`src/rtl/dmem_arb_pkg.sv`:
```
// Shared constants and request/response record types for the DMEM arbiter.
package dmem_arb_pkg;
  localparam int PORT_CORE    = 0;
  localparam int PORT_DMA     = 1;
  localparam int NUM_PORTS    = 2;
  localparam int MAX_CONSEC_W = 4;
  localparam int ARB_AW       = 32;
  localparam int ARB_DW       = 32;

  typedef struct packed {
    logic              valid;
    logic              we;
    logic [ARB_AW-1:0] addr;
    logic [ARB_DW-1:0] wdata;
  } req_t;

  typedef struct packed {
    logic              valid;
    logic [ARB_DW-1:0] rdata;
  } rsp_t;
endpackage

```
`src/rtl/dmem_arb_fair_cnt.sv`:
```
// Saturating count of consecutive core grants made while the DMA port waits.
module dmem_arb_fair_cnt
  import dmem_arb_pkg::*;
#(
  parameter int MAX = 4
) (
  input  logic clk,
  input  logic rst_n,
  input  logic inc,
  input  logic clr,
  output logic at_limit
);
  localparam logic [MAX_CONSEC_W-1:0] LIMIT = MAX_CONSEC_W'(MAX);

  logic [MAX_CONSEC_W-1:0] cnt;

  always_ff @(posedge clk or negedge rst_n) begin
    if (!rst_n)                  cnt <= '0;
    else if (clr)                cnt <= '0;
    else if (inc && cnt != LIMIT) cnt <= cnt + 1'b1;
  end

  assign at_limit = (cnt == LIMIT);
endmodule

```
`src/rtl/dmem_arbiter.sv`:
```
// Two-port arbiter in front of the single-port DMEM: core priority with a
// fairness limit, one registered response outstanding. DMEM_ARB_PERF_EN adds perf counters.
module dmem_arbiter
  import dmem_arb_pkg::*;
#(
  parameter int AW         = 32,
  parameter int DW         = 32,
  parameter int MAX_CONSEC = 4
) (
  input  logic                clk,
  input  logic                rst_n,
  input  logic [1:0]          req_valid_i,
  output logic [1:0]          req_ready_o,
  input  logic [1:0]          req_we_i,
  input  logic [1:0][AW-1:0]  req_addr_i,
  input  logic [1:0][DW-1:0]  req_wdata_i,
  output logic [1:0]          rsp_valid_o,
  input  logic [1:0]          rsp_ready_i,
  output logic [DW-1:0]       rsp_rdata_o,
  output logic                mem_read_o,
  output logic                mem_write_o,
  output logic [AW-1:0]       mem_addr_o,
  output logic [DW-1:0]       mem_wdata_o,
  input  logic [DW-1:0]       mem_rdata_i
`ifdef DMEM_ARB_PERF_EN
  ,
  output logic [31:0]         perf_grant0_o,
  output logic [31:0]         perf_grant1_o,
  output logic [31:0]         perf_stall1_o
`endif
);
  logic [1:0]    rsp_valid_q, held, elig, grant;
  logic [DW-1:0] rsp_rdata_q;
  logic          at_limit, sel, sel_we, any_grant;

  // A response waiting on its consumer blocks every port: only one may be outstanding.
  assign held = rsp_valid_q & ~rsp_ready_i;
  assign elig = req_valid_i & {2{~|held}};

  always_comb begin
    grant = '0;
    if (elig[PORT_DMA] && (!elig[PORT_CORE] || at_limit)) grant[PORT_DMA]  = 1'b1;
    else if (elig[PORT_CORE])                             grant[PORT_CORE] = 1'b1;
  end

  assign any_grant   = |grant;
  assign sel         = grant[PORT_DMA];
  assign sel_we      = req_we_i[sel];
  assign req_ready_o = grant;
  assign mem_read_o  = any_grant & ~sel_we;
  assign mem_write_o = any_grant & sel_we;
  assign mem_addr_o  = req_addr_i[sel];
  assign mem_wdata_o = req_wdata_i[sel];

  dmem_arb_fair_cnt #(.MAX(MAX_CONSEC)) u_fair_cnt (
    .clk      (clk),
    .rst_n    (rst_n),
    .inc      (grant[PORT_CORE] & req_valid_i[PORT_DMA]),
    .clr      (grant[PORT_DMA] | ~req_valid_i[PORT_DMA]),
    .at_limit (at_limit)
  );

  // A same-port grant in the clear cycle keeps valid high with fresh data.
  always_ff @(posedge clk or negedge rst_n) begin
    if (!rst_n) begin
      rsp_valid_q <= '0;
      rsp_rdata_q <= '0;
    end else begin
      for (int p = 0; p < NUM_PORTS; p++) begin
        if (grant[p])            rsp_valid_q[p] <= 1'b1;
        else if (rsp_ready_i[p]) rsp_valid_q[p] <= 1'b0;
      end
      if (any_grant) rsp_rdata_q <= sel_we ? '0 : mem_rdata_i;
    end
  end

  assign rsp_valid_o = rsp_valid_q;
  assign rsp_rdata_o = rsp_rdata_q;

`ifdef DMEM_ARB_PERF_EN
  always_ff @(posedge clk or negedge rst_n) begin
    if (!rst_n) begin
      perf_grant0_o <= '0;
      perf_grant1_o <= '0;
      perf_stall1_o <= '0;
    end else begin
      if (grant[PORT_CORE])                          perf_grant0_o <= perf_grant0_o + 32'd1;
      if (grant[PORT_DMA])                           perf_grant1_o <= perf_grant1_o + 32'd1;
      if (req_valid_i[PORT_DMA] && !grant[PORT_DMA]) perf_stall1_o <= perf_stall1_o + 32'd1;
    end
  end
`endif
endmodule

```
`config.mk`:
```
export PLATFORM = asap7
export DESIGN_NAME = dmem_arbiter
export DESIGN_NICKNAME = d
export VERILOG_FILES = /design/src/rtl/dmem_arb_pkg.sv /design/src/rtl/dmem_arb_fair_cnt.sv /design/src/rtl/dmem_arbiter.sv
export SDC_FILE = /design/constraint.sdc
export NUM_CORES = 1
export LEC_CHECK = 0
export ABC_AREA = 1
export BUFFER_PORTS_ARGS = -buffer_cell BUFx2_ASAP7_75t_R
export CORE_MARGIN = 0.5
export CORE_UTILIZATION = 38
export CORNER = WC
export DETAILED_ROUTE_END_ITERATION = 12
export PLACE_DENSITY = 0.78
export SKIP_CTS_REPAIR_TIMING = 1
export SYNTH_ARGS = -nofsm -noshare
export SYNTH_HDL_FRONTEND = slang
export SYNTH_SLANG_ARGS = --single-unit
```
`constraint.sdc`:
```
# times in ps, capacitances in fF
create_clock -name clk -period 356 [get_ports clk]
set_clock_uncertainty 10 [all_clocks]
set_input_delay 35.6 -clock clk [delete_from_list [all_inputs] [get_ports clk]]
set_output_delay 35.6 -clock clk [all_outputs]
set_load 10 [all_outputs]
```
==> results of run 1 <==
power by group through the flow:
| stage | Sequential, mW | Combinational (mW) | Clock [mW] |
|---|---|---|---|
| 2_1_floorplan | 0.106 | 0.250 | 0 |
| 3_3_place_gp | 0.106 | 0.330 | 0 |
| 3_5_place_dp | 0.106 | 0.332 | 0 |
| 4_1_cts | 0.104 | 0.333 | 0.0638 |
| 5_1_grt | 0.105 | 0.407 | 0.0660 |
| 6_report | 0.104 | 0.397 | 0.0628 |
cell families after synthesis:
logic type,Yosys count
buffers and inverters,107
XOR/XNOR,1
flip-flops,38
AO/OA/AOI/OAI,106
AND/OR/NAND/NOR,120
other,1
Yosys cell counts (2+ instances only):
| cell | n |
|---|---|
| BUFx2 | 19 |
| BUFx6f | 9 |
| NOR3x1 | 3 |
| NOR2x2 | 4 |
| INVx2 | 3 |
| AOI21x1 | 2 |
| AO21x1 | 68 |
| INVx1 | 75 |
| AND2x2 | 4 |
| OAI21x1 | 35 |
| DFFASRHQNx1 | 38 |
| AND3x1 | 65 |
| NOR2x1 | 6 |
| NAND2x1 | 38 |
layout make-up:
| class | instances | area [µm²] |
|---|---|---|
| clock inverters | 1 | 0.0875 |
| inverters | 78 | 3.60 |
| repair buffers | 382 | 35.6 |
| tie cells | 38 | 1.66 |
| clock buffers | 7 | 0.744 |
| multi-input cells | 227 | 22.9 |
| fillers | 426 | 26.2 |
| flip-flops and latches | 38 | 14.4 |
| well taps | 76 | 2.22 |
metrics by stage:
step           total power [mW]  util (%)  TNS, ps  setup slack, ps  hold slack (ps)
2_1_floorplan             0.356         -    -5133            -65.6            -2.65
3_3_place_gp              0.436      62.6    -5980            -64.3             57.0
3_5_place_dp              0.438      62.6    -6532            -70.3             58.1
4_1_cts                   0.500      63.3   -13674             -171            -41.9
6_report                  0.564      75.6   -12709             -152             6.50
5_1_grt                   0.578      75.6   -14604             -170             2.19
worst max-delay path, delay by kind of cell (launching register included):
family | cells | cell delay [ps]
compound gates | 2 | 65
buf+inv | 5 | 158
flops | 1 | 104
simple gates | 2 | 52
registers in the layout, indices dropped and copies added (netlist names):
signal	flops
u_fair_cnt.cnt	4
rsp_rdata_o	32
rsp_valid_o	2
routing by layer:
metal	global-route usage, %	up-vias	wire length [µm]
M2	26.2	2558	490
M3	21.4	559	755
M7	0	-	0
M5	4.49	0	88
M1	-	1941	-
M6	0	0	0
M4	4.76	136	248
path summary, 6_finish.rpt:
path	end	slack (ps)	startpoint
max	mem_addr_o[26]	-152	u_fair_cnt.cnt[3]$_DFFE_PN0P_
min	rsp_valid_o[0]$_DFFE_PN0P_	7	req_valid_i[0]
max reg2reg	rsp_rdata_o[5]$_DFFE_PN0P_	-101	u_fair_cnt.cnt[3]$_DFFE_PN0P_
min reg2reg	rsp_rdata_o[31]$_DFFE_PN0P_	93	rsp_rdata_o[31]$_DFFE_PN0P_
max in group asynchronous	rsp_rdata_o[27]$_DFFE_PN0P_	257	rst_n
min in group asynchronous	rsp_rdata_o[21]$_DFFE_PN0P_	10	rst_n
==> metrics.cfg, run 1 <==
[placed_design]
port_buffers=269
placed_area_um2=67.3
place_hpwl_um=1080
dp.cells=761
gp_congestion=0.681

[floorplanning]
num_rows=38
start_util_pct=39.4
fp.coreArea_um2=107
dieArea_um2=133
fp.dieH_um=11.6
die_w_um=11.6
io_pins=270

[worst_setup_path]
worst_path_max_delay_cell=DFFASRHQNx1
slowest_delay_ps=104
cp-start-kind=flop
arrival_ps=463
required_ps=310
path_cells=INVx1 > NOR2x1 > INVx1 > OAI21x1 > BUFx6f > BUFx12f > AND3x1 > AO21x2 > BUFx6f
worst-path-max-fanout=22
critPathCaptureType=output pin
crit_type=flop to output pin
worstRegToRegCells=12

[power_and_ir_drop]
intPower_mw=0.282
cellPowerDensity_nw_per_um2=6940
vdd_ir_drop_max_v=0.00415
swShare_pct=49.8
p_leak_nw=1030
combPwrFrac_pct=70.5
seq_power_share_pct=18.4
clkPwrFrac_pct=11.1
p_switching_mw=0.281

[global_routing]
overflow=0
grt_pass1_wl_um=2050
grt_pass1_vias=4445
grt_max_degree=55
gr-usage-all-layers_pct=11.5

[sta]
finalCritPeriodShare_pct=143
finalHoldViolCount=0
slew_violations=0
tightest_slew_ps=271
fmax_mhz=1970
rsz0062_at_grt=yes
fin_ws_ps=-152
maxSlewHeadroom_pct=15.4
period_minus_slack_ps=508
final-setup-viol-count=104

[status]
status=complete, but fails checks
violations=negative setup slack

[min_path]
min_path_cells=3
hold_path_class=primary input to flop

[route]
drcViolationCount=0
dr.pass1.iters=4
wirelength_um=1580
first_iter_violations=47
vias=5194
ant_nets=0
wire_per_inst_um=1.87
vias_per_cell=6.13

[final_layout]
final_area_um2=81.2
final_cell_mix=284 x BUFx2, 84 x BUFx6f, 73 x INVx1
final_cells=847
diodes=0
fin_nets=938
layout_commonest_cell=BUFx2
drive_above_1_share_pct=61.5
syn_to_final_growth_pct=92.1

[synth]
synth_top_area_share_pct=34.1
ys_top_cells_by_area=DFFASRHQNx1 34%, AO21x1 14%, AND3x1 13%
ys_ff_latch=38
synthAdderAreaFrac_pct=0
synth_cell_types=18
synth_compound_area_share_pct=24.8
synth_comb_area_leader=simple AND/OR/NAND/NOR gates
syn_area_per_cell_um2=0.113
syn_inst=373
ys_seq_area_share_pct=34.1
synth_top_area_cell=DFFASRHQNx1
yosysWarnings=1
ys.flop_type=DFFASRHQNx1
synthArstFlopShare_pct=100
synth-simple-area-share_pct=25.9
synth-xor-area-share_pct=0.379
syn_area_um2=42.3

[clock_network]
clock_latency_ps=80
clk_pin_slew_ps=57
clockBufferDepth=2
htree_levels=2
numCtsBuffers=5
root_buffer=BUFx2
clkSinkCount=38
cts_tree=built

[run]
drv_cap=0

No activity file was read; power rests on OpenSTA's default activity.
==> inputs of run 2 (changes only) <==
--- a/config.mk
+++ b/config.mk
@@ -8,9 +8,10 @@
 export ABC_AREA = 1
 export BUFFER_PORTS_ARGS = -buffer_cell BUFx2_ASAP7_75t_R
 export CORE_MARGIN = 0.5
-export CORE_UTILIZATION = 38
+export CORE_UTILIZATION = 40
 export CORNER = WC
 export DETAILED_ROUTE_END_ITERATION = 12
+export MAX_ROUTING_LAYER = M5
 export PLACE_DENSITY = 0.78
 export SKIP_CTS_REPAIR_TIMING = 1
 export SYNTH_ARGS = -nofsm -noshare
==> constraint.sdc (replaced) <==
# times in ps, capacitances in fF
create_clock -name clk -period 620 [get_ports clk]
set_clock_uncertainty 10 [all_clocks]
set_input_delay 62 -clock clk [delete_from_list [all_inputs] [get_ports clk]]
set_output_delay 62 -clock clk [all_outputs]
set_load 10 [all_outputs]
==> run 2 against run 1 <==
Effect of this change:
- flip-flop and latch count is the same
- highest routed layer unchanged
- design area shrank 17%
- largest cell class unchanged
- the run now ends clean
- via count shrank 11%
==> metrics.cfg, run 2 (synthesized netlist as in run 1, its figures left out) <==
[worst_setup_path]
timing.critical_path.buf_inv=3  ; -2
critical_path.most_common_cell=NOR2x2
r2r_end=rsp_rdata_o[12]$_DFFE_PN0P_
worst_path_max_delay_cell=DFFASRHQNx1
worst-path-max-fanout=35  ; +59%
worstRegToRegCells=9  ; -3
slowest_delay_ps=117  ; +13 ps
crit_start=rsp_valid_o[0]$_DFFE_PN0P_
path_cells=NOR2x2 > NOR2x2 > NAND2x1 > NOR2x2 > INVx2 > BUFx6f > AO21x1 > BUFx2
critPathTopFamily=buffers and inverters
crit_type=flop to output pin
cp-start-kind=flop
timing.rr.start=u_fair_cnt.cnt[3]$_DFFE_PN0P_
reg2reg_slack_ps=103  ; +204 ps
critPathCaptureType=output pin
arrival_ps=527  ; +64 ps
required_ps=548  ; +238 ps

[sta]
fmax_mhz=1670
tightest_slew_ps=253  ; -17.8 ps
fin_tns_setup_ps=0  ; +12709 ps
final-setup-viol-count=0  ; -100%
slew_violations=0  ; unchanged
finalCritPeriodShare_pct=96.5
maxSlewHeadroom_pct=21.0  ; +5.6 points
fin_ws_ps=21.4  ; +174 ps
finalHoldViolCount=0  ; unchanged
rsz0062_at_grt=no
period_minus_slack_ps=599

[min_path]
hold_path_class=primary input to flop
whs_endpoint=rsp_valid_o[0]$_DFFE_PN0P_
min_path_cells=3  ; unchanged
min_from=rsp_ready_i[0]

[clock_network]
clkSinkCount=38  ; unchanged
root_buffer=BUFx2
clk_pin_slew_ps=53  ; -4 ps
clock_latency_ps=78  ; -2 ps
numCtsBuffers=5  ; unchanged
cts_tree=built
htree_levels=2  ; unchanged
clockBufferDepth=2  ; unchanged

[global_routing]
grt_max_degree=40  ; -27%
gr-usage-all-layers_pct=15.0  ; +3.5 points
overflow=0  ; unchanged
grt_pass1_vias=4322  ; -2.8%
grt_pass1_wl_um=1890  ; -8.0%

[final_layout]
drive_above_1_share_pct=47.9  ; -14 points
ff_latch_area_um2=14.4  ; unchanged
largest_reg_flops=32  ; unchanged
syn_to_final_growth_pct=59.2
layout_commonest_cell=BUFx2
final_cell_mix=311 x BUFx2, 75 x INVx1, 67 x AO21x1
nFillCells=559  ; +31%
fin_nets=870  ; -7.2%
final_area_um2=67.3  ; -17%
multi_input_area_um2=21.8  ; -5.0%
diodes=0  ; unchanged

[floorplanning]
fp.dieH_um=11.3  ; -2.3%
start_util_pct=41.5  ; +2.1 points
dieArea_um2=127  ; -4.6%
num_rows=37  ; -2.6%
io_pins=270  ; unchanged
fp.coreArea_um2=102  ; -5.1%
die_w_um=11.3  ; -2.3%

[power_and_ir_drop]
cellPowerDensity_nw_per_um2=4080  ; -41%
vdd_ir_drop_max_v=0.00163  ; -61%
p_leak_nw=718  ; -31%

[placed_design]
placed_area_um2=63.9  ; -4.9%
port_buffers=269  ; unchanged
place_hpwl_um=1060  ; -1.5%
gp_congestion=0.652  ; -4.4%
place_ws_ps=103  ; +173 ps

[run]
drv_cap=0  ; unchanged

[status]
status=complete, no violations

[route]
dr.pass1.iters=4  ; unchanged
first_iter_violations=50  ; +6.4%
vias=4622  ; -11%
vias_per_cell=5.95  ; -3.0%
ant_nets=0  ; unchanged
wirelength_um=1280  ; -19%
wire_per_inst_um=1.65  ; -12%
drcViolationCount=0  ; unchanged

run 2: changes by cell type in the layout (fill, tap and decap cells not counted), sizes merged:
cell	before	now
INV	79	80
BUF	389	320
run 2: worst max path at each step:
stage                                        to  slack, ps  cells past startpoint
floorplan                            mem_read_o        141                      7
global placement    rsp_rdata_o[12]$_DFFE_PN0P_        114                      9
detailed placement   rsp_rdata_o[2]$_DFFE_PN0P_        103                      9
CTS                               mem_addr_o[8]         12                      6
global route                    mem_wdata_o[30]        0.3                      8
finish                          mem_wdata_o[21]         21                      8
run 2: tightest hold or removal path, stage by stage:
cell and delay, ps:
BUFx2 21, NOR2x2 18, AO21x1 30
run 2: layout make-up:
cell class	instances	area share, %
tap	74	3.20
sequential	38	21.4
timing repair buffer	314	34.5
tie	38	2.47
multi-input combinational	227	32.3
inverter	78	5.13
clock buffer	6	0.801
clock inverter	2	0.216
run 2: report_power, final:
part | switching, mW | total (mW) | internal (mW) | leakage [nW]
combinational | 0.128 | 0.185 | 0.0561 | 629
clock | 0.0182 | 0.0300 | 0.0118 | 10.1
sequential | 0.00404 | 0.0598 | 0.0557 | 79.7
run 2: per-layer routing:
| metal | vias to the layer above | wire length (µm) | GRT usage, % |
|---|---|---|---|
| M5 | 0 | 115 | 5.98 |
| M3 | 434 | 566 | 22.1 |
| M4 | 135 | 235 | 4.75 |
| M1 | 1804 | - | - |
| M7 | - | 0 | - |
| M6 | 0 | 0 | - |
| M2 | 2249 | 365 | 24.2 |
run 2: through the flow:
stage	total power [mW]	util (%)	hold slack, ps	instances
floorplan	0.201	-	23.8	410
global placement	0.240	62.7	83.5	734
global route	0.283	66.1	4.98	777
CTS	0.271	63.4	-13.2	742
finish	0.275	66.1	11.6	777
detailed placement	0.241	62.7	84.3	734
==> inputs of run 3 (changes only) <==
--- a/config.mk
+++ b/config.mk
@@ -8,11 +8,12 @@
 export ABC_AREA = 1
 export BUFFER_PORTS_ARGS = -buffer_cell BUFx2_ASAP7_75t_R
 export CORE_MARGIN = 0.5
-export CORE_UTILIZATION = 40
+export CORE_UTILIZATION = 35
 export CORNER = WC
 export DETAILED_ROUTE_END_ITERATION = 12
 export MAX_ROUTING_LAYER = M5
-export PLACE_DENSITY = 0.78
+export PLACE_DENSITY = 0.7
+export SETUP_SLACK_MARGIN = 50.0
 export SKIP_CTS_REPAIR_TIMING = 1
 export SYNTH_ARGS = -nofsm -noshare
 export SYNTH_HDL_FRONTEND = slang
==> constraint.sdc (replaced) <==
# times in ps, capacitances in fF
create_clock -name clk -period 575 [get_ports clk]
set_clock_uncertainty 10 [all_clocks]
set_input_delay 57.5 -clock clk [delete_from_list [all_inputs] [get_ports clk]]
set_output_delay 57.5 -clock clk [all_outputs]
set_load 10 [all_outputs]
==> run 3 against run 2 <==
Effect of this change:
- die area up 13%
- design area up 11%
- non-clock buffer count increased by 14
- first-iteration DRC count down 2.0%
- critical path type unchanged
- via count grew 2.5%
- combinational power increased by 22%
- clock-buffer cell count did not move
==> metrics.cfg, run 3 (synthesized netlist as in run 1, its figures left out) <==
[power_and_ir_drop]
finalPower_mw=0.327  ; +19%
p_leak_nw=896  ; +25%
vdd_ir_drop_max_v=0.00239  ; +47%
cellPowerDensity_nw_per_um2=4380  ; +7.5%

[floorplanning]
num_rows=40  ; +8.1%
start_util_pct=35.9  ; -5.6 points
die_w_um=12.0  ; +6.3%
fp.dieH_um=12.0  ; +6.3%
fp.coreArea_um2=118  ; +16%
io_pins=270  ; unchanged
dieArea_um2=144  ; +13%

[worst_setup_path]
r2r_end=rsp_rdata_o[4]$_DFFE_PN0P_
crit_type=flop to output pin
arrival_ps=465  ; -62 ps
required_ps=507  ; -41 ps
reg2reg_slack_ps=97  ; -5 ps
worst-path-max-fanout=6  ; -83%
timing.rr.start=rsp_valid_o[1]$_DFFE_PN0P_
cp-start-kind=flop
worstRegToRegCells=8  ; -1
critPathCaptureType=output pin

[route]
dr_wl_m4_um=190  ; -19%
dr.pass1.iters=3  ; -1
first_iter_violations=49  ; -2.0%
vias=4739  ; +2.5%
dr_wl_m3_um=675  ; +19%
wirelength_um=1440  ; +12%
drcViolationCount=0  ; unchanged
m2Wirelength_um=462  ; +27%
wire_per_inst_um=1.81  ; +9.6%
vias_per_cell=5.95  ; about the same
ant_nets=0  ; unchanged

[global_routing]
grt_max_degree=45  ; +13%
grt_pass1_vias=4430  ; +2.5%
overflow=0  ; unchanged
grt_pass1_wl_um=2010  ; +6.2%
gr-usage-all-layers_pct=13.5  ; -1.6 points

[final_layout]
final_util_pct=63.3  ; -2.8 points
nFillCells=599  ; +7.2%
fin_nets=885  ; +1.7%
diodes=0  ; unchanged
syn_to_final_growth_pct=76.2
drive_above_1_share_pct=49.0  ; +1.0 points
final_cell_mix=246 x BUFx2, 75 x INVx1, 67 x AO21x1
largest_reg_flops=32  ; unchanged
layout_commonest_cell=BUFx2

[clock_network]
root_buffer=BUFx4
numCtsBuffers=5  ; unchanged
clock_latency_ps=80  ; +2 ps
clockBufferDepth=2  ; unchanged
cts_tree=built
clk_pin_slew_ps=35  ; -18 ps
clkSinkCount=38  ; unchanged
htree_levels=2  ; unchanged

[run]
drv_cap=0  ; unchanged

[sta]
finalHoldViolCount=0  ; unchanged
maxSlewHeadroom_pct=35.4  ; +14 points
finalCritPeriodShare_pct=92.6
slew_violations=0  ; unchanged
tightest_slew_ps=207  ; -46.0 ps
rsz0062_at_grt=yes
period_minus_slack_ps=532
final-setup-viol-count=0  ; unchanged
fmax_mhz=1880
fin_ws_ps=42.6  ; +21.2 ps

[placed_design]
place_ws_ps=65.9  ; -36.9 ps
gp_congestion=0.579  ; -11%
port_buffers=269  ; unchanged
place_hpwl_um=1040  ; -2.3%

[status]
status=complete, no violations

[min_path]
hold_path_class=primary input to async pin

run 3: where the power goes:
part | internal, mW | leakage (nW) | switching [mW]
sequential | 0.0603 | 79.7 | 0.00421
clock | 0.0174 | 12.6 | 0.0197
combinational | 0.0809 | 804 | 0.143
total | 0.159 | 896 | 0.167
run 3: worst max path at each step:
| stage | startpoint | to | slack [ps] | cells past startpoint |
|---|---|---|---|---|
| global placement | u_fair_cnt.cnt[1]$_DFFE_PN0P_ | mem_wdata_o[27] | 79 | 8 |
| finish | rsp_valid_o[1]$_DFFE_PN0P_ | mem_wdata_o[24] | 43 | 8 |
| floorplan | u_fair_cnt.cnt[1]$_DFFE_PN0P_ | mem_read_o | 100 | 7 |
| CTS | u_fair_cnt.cnt[1]$_DFFE_PN0P_ | mem_wdata_o[9] | -26 | 8 |
| global route | rsp_valid_o[1]$_DFFE_PN0P_ | mem_wdata_o[24] | 23 | 8 |
| detailed placement | u_fair_cnt.cnt[1]$_DFFE_PN0P_ | mem_wdata_o[9] | 66 | 8 |
run 3: final cells by class:
type                       instances  area (µm²)  area share, %
timing repair buffer             328        30.1           40.4
tap                               80        2.33           3.13
clock inverter                     1      0.0729         0.0978
timing repair inverter             1      0.0729         0.0978
sequential                        38        14.4           19.3
tie                               38        1.66           2.23
clock buffer                       6       0.685          0.919
multi-input combinational        227        21.7           29.1
inverter                          78        3.50           4.69
run 3: critical path: stages, from the launching register on:
cell and delay, ps:
DFFASRHQNx1 113, NOR2x2 36, NOR2x2 31, NAND2x2 28, NOR2x2 30, INVx3 33, BUFx12f 33, AO21x1 32
BUFx4f 43
run 3: metrics by stage:
stage	hold WS (ps)	cells	instance area, µm²	TNS, ps
global route	6.24	797	74.5	0
detailed placement	80.0	739	63.9	0
floorplan	19.3	410	43.9	0
CTS	-13.0	746	64.7	-1141
finish	2.03	797	74.5	0
global placement	79.2	739	63.9	0
run 3: metal layers:
metal / share of wire [%] / track usage (%) / up-vias
M7: 0 / - / -
M6: 0 / - / 0
M5: 8.0 / 5.78 / 0
M4: 13 / 4.08 / 132
M3: 47 / 18.8 / 440
M2: 32 / 22.8 / 2333
M1: - / - / 1834
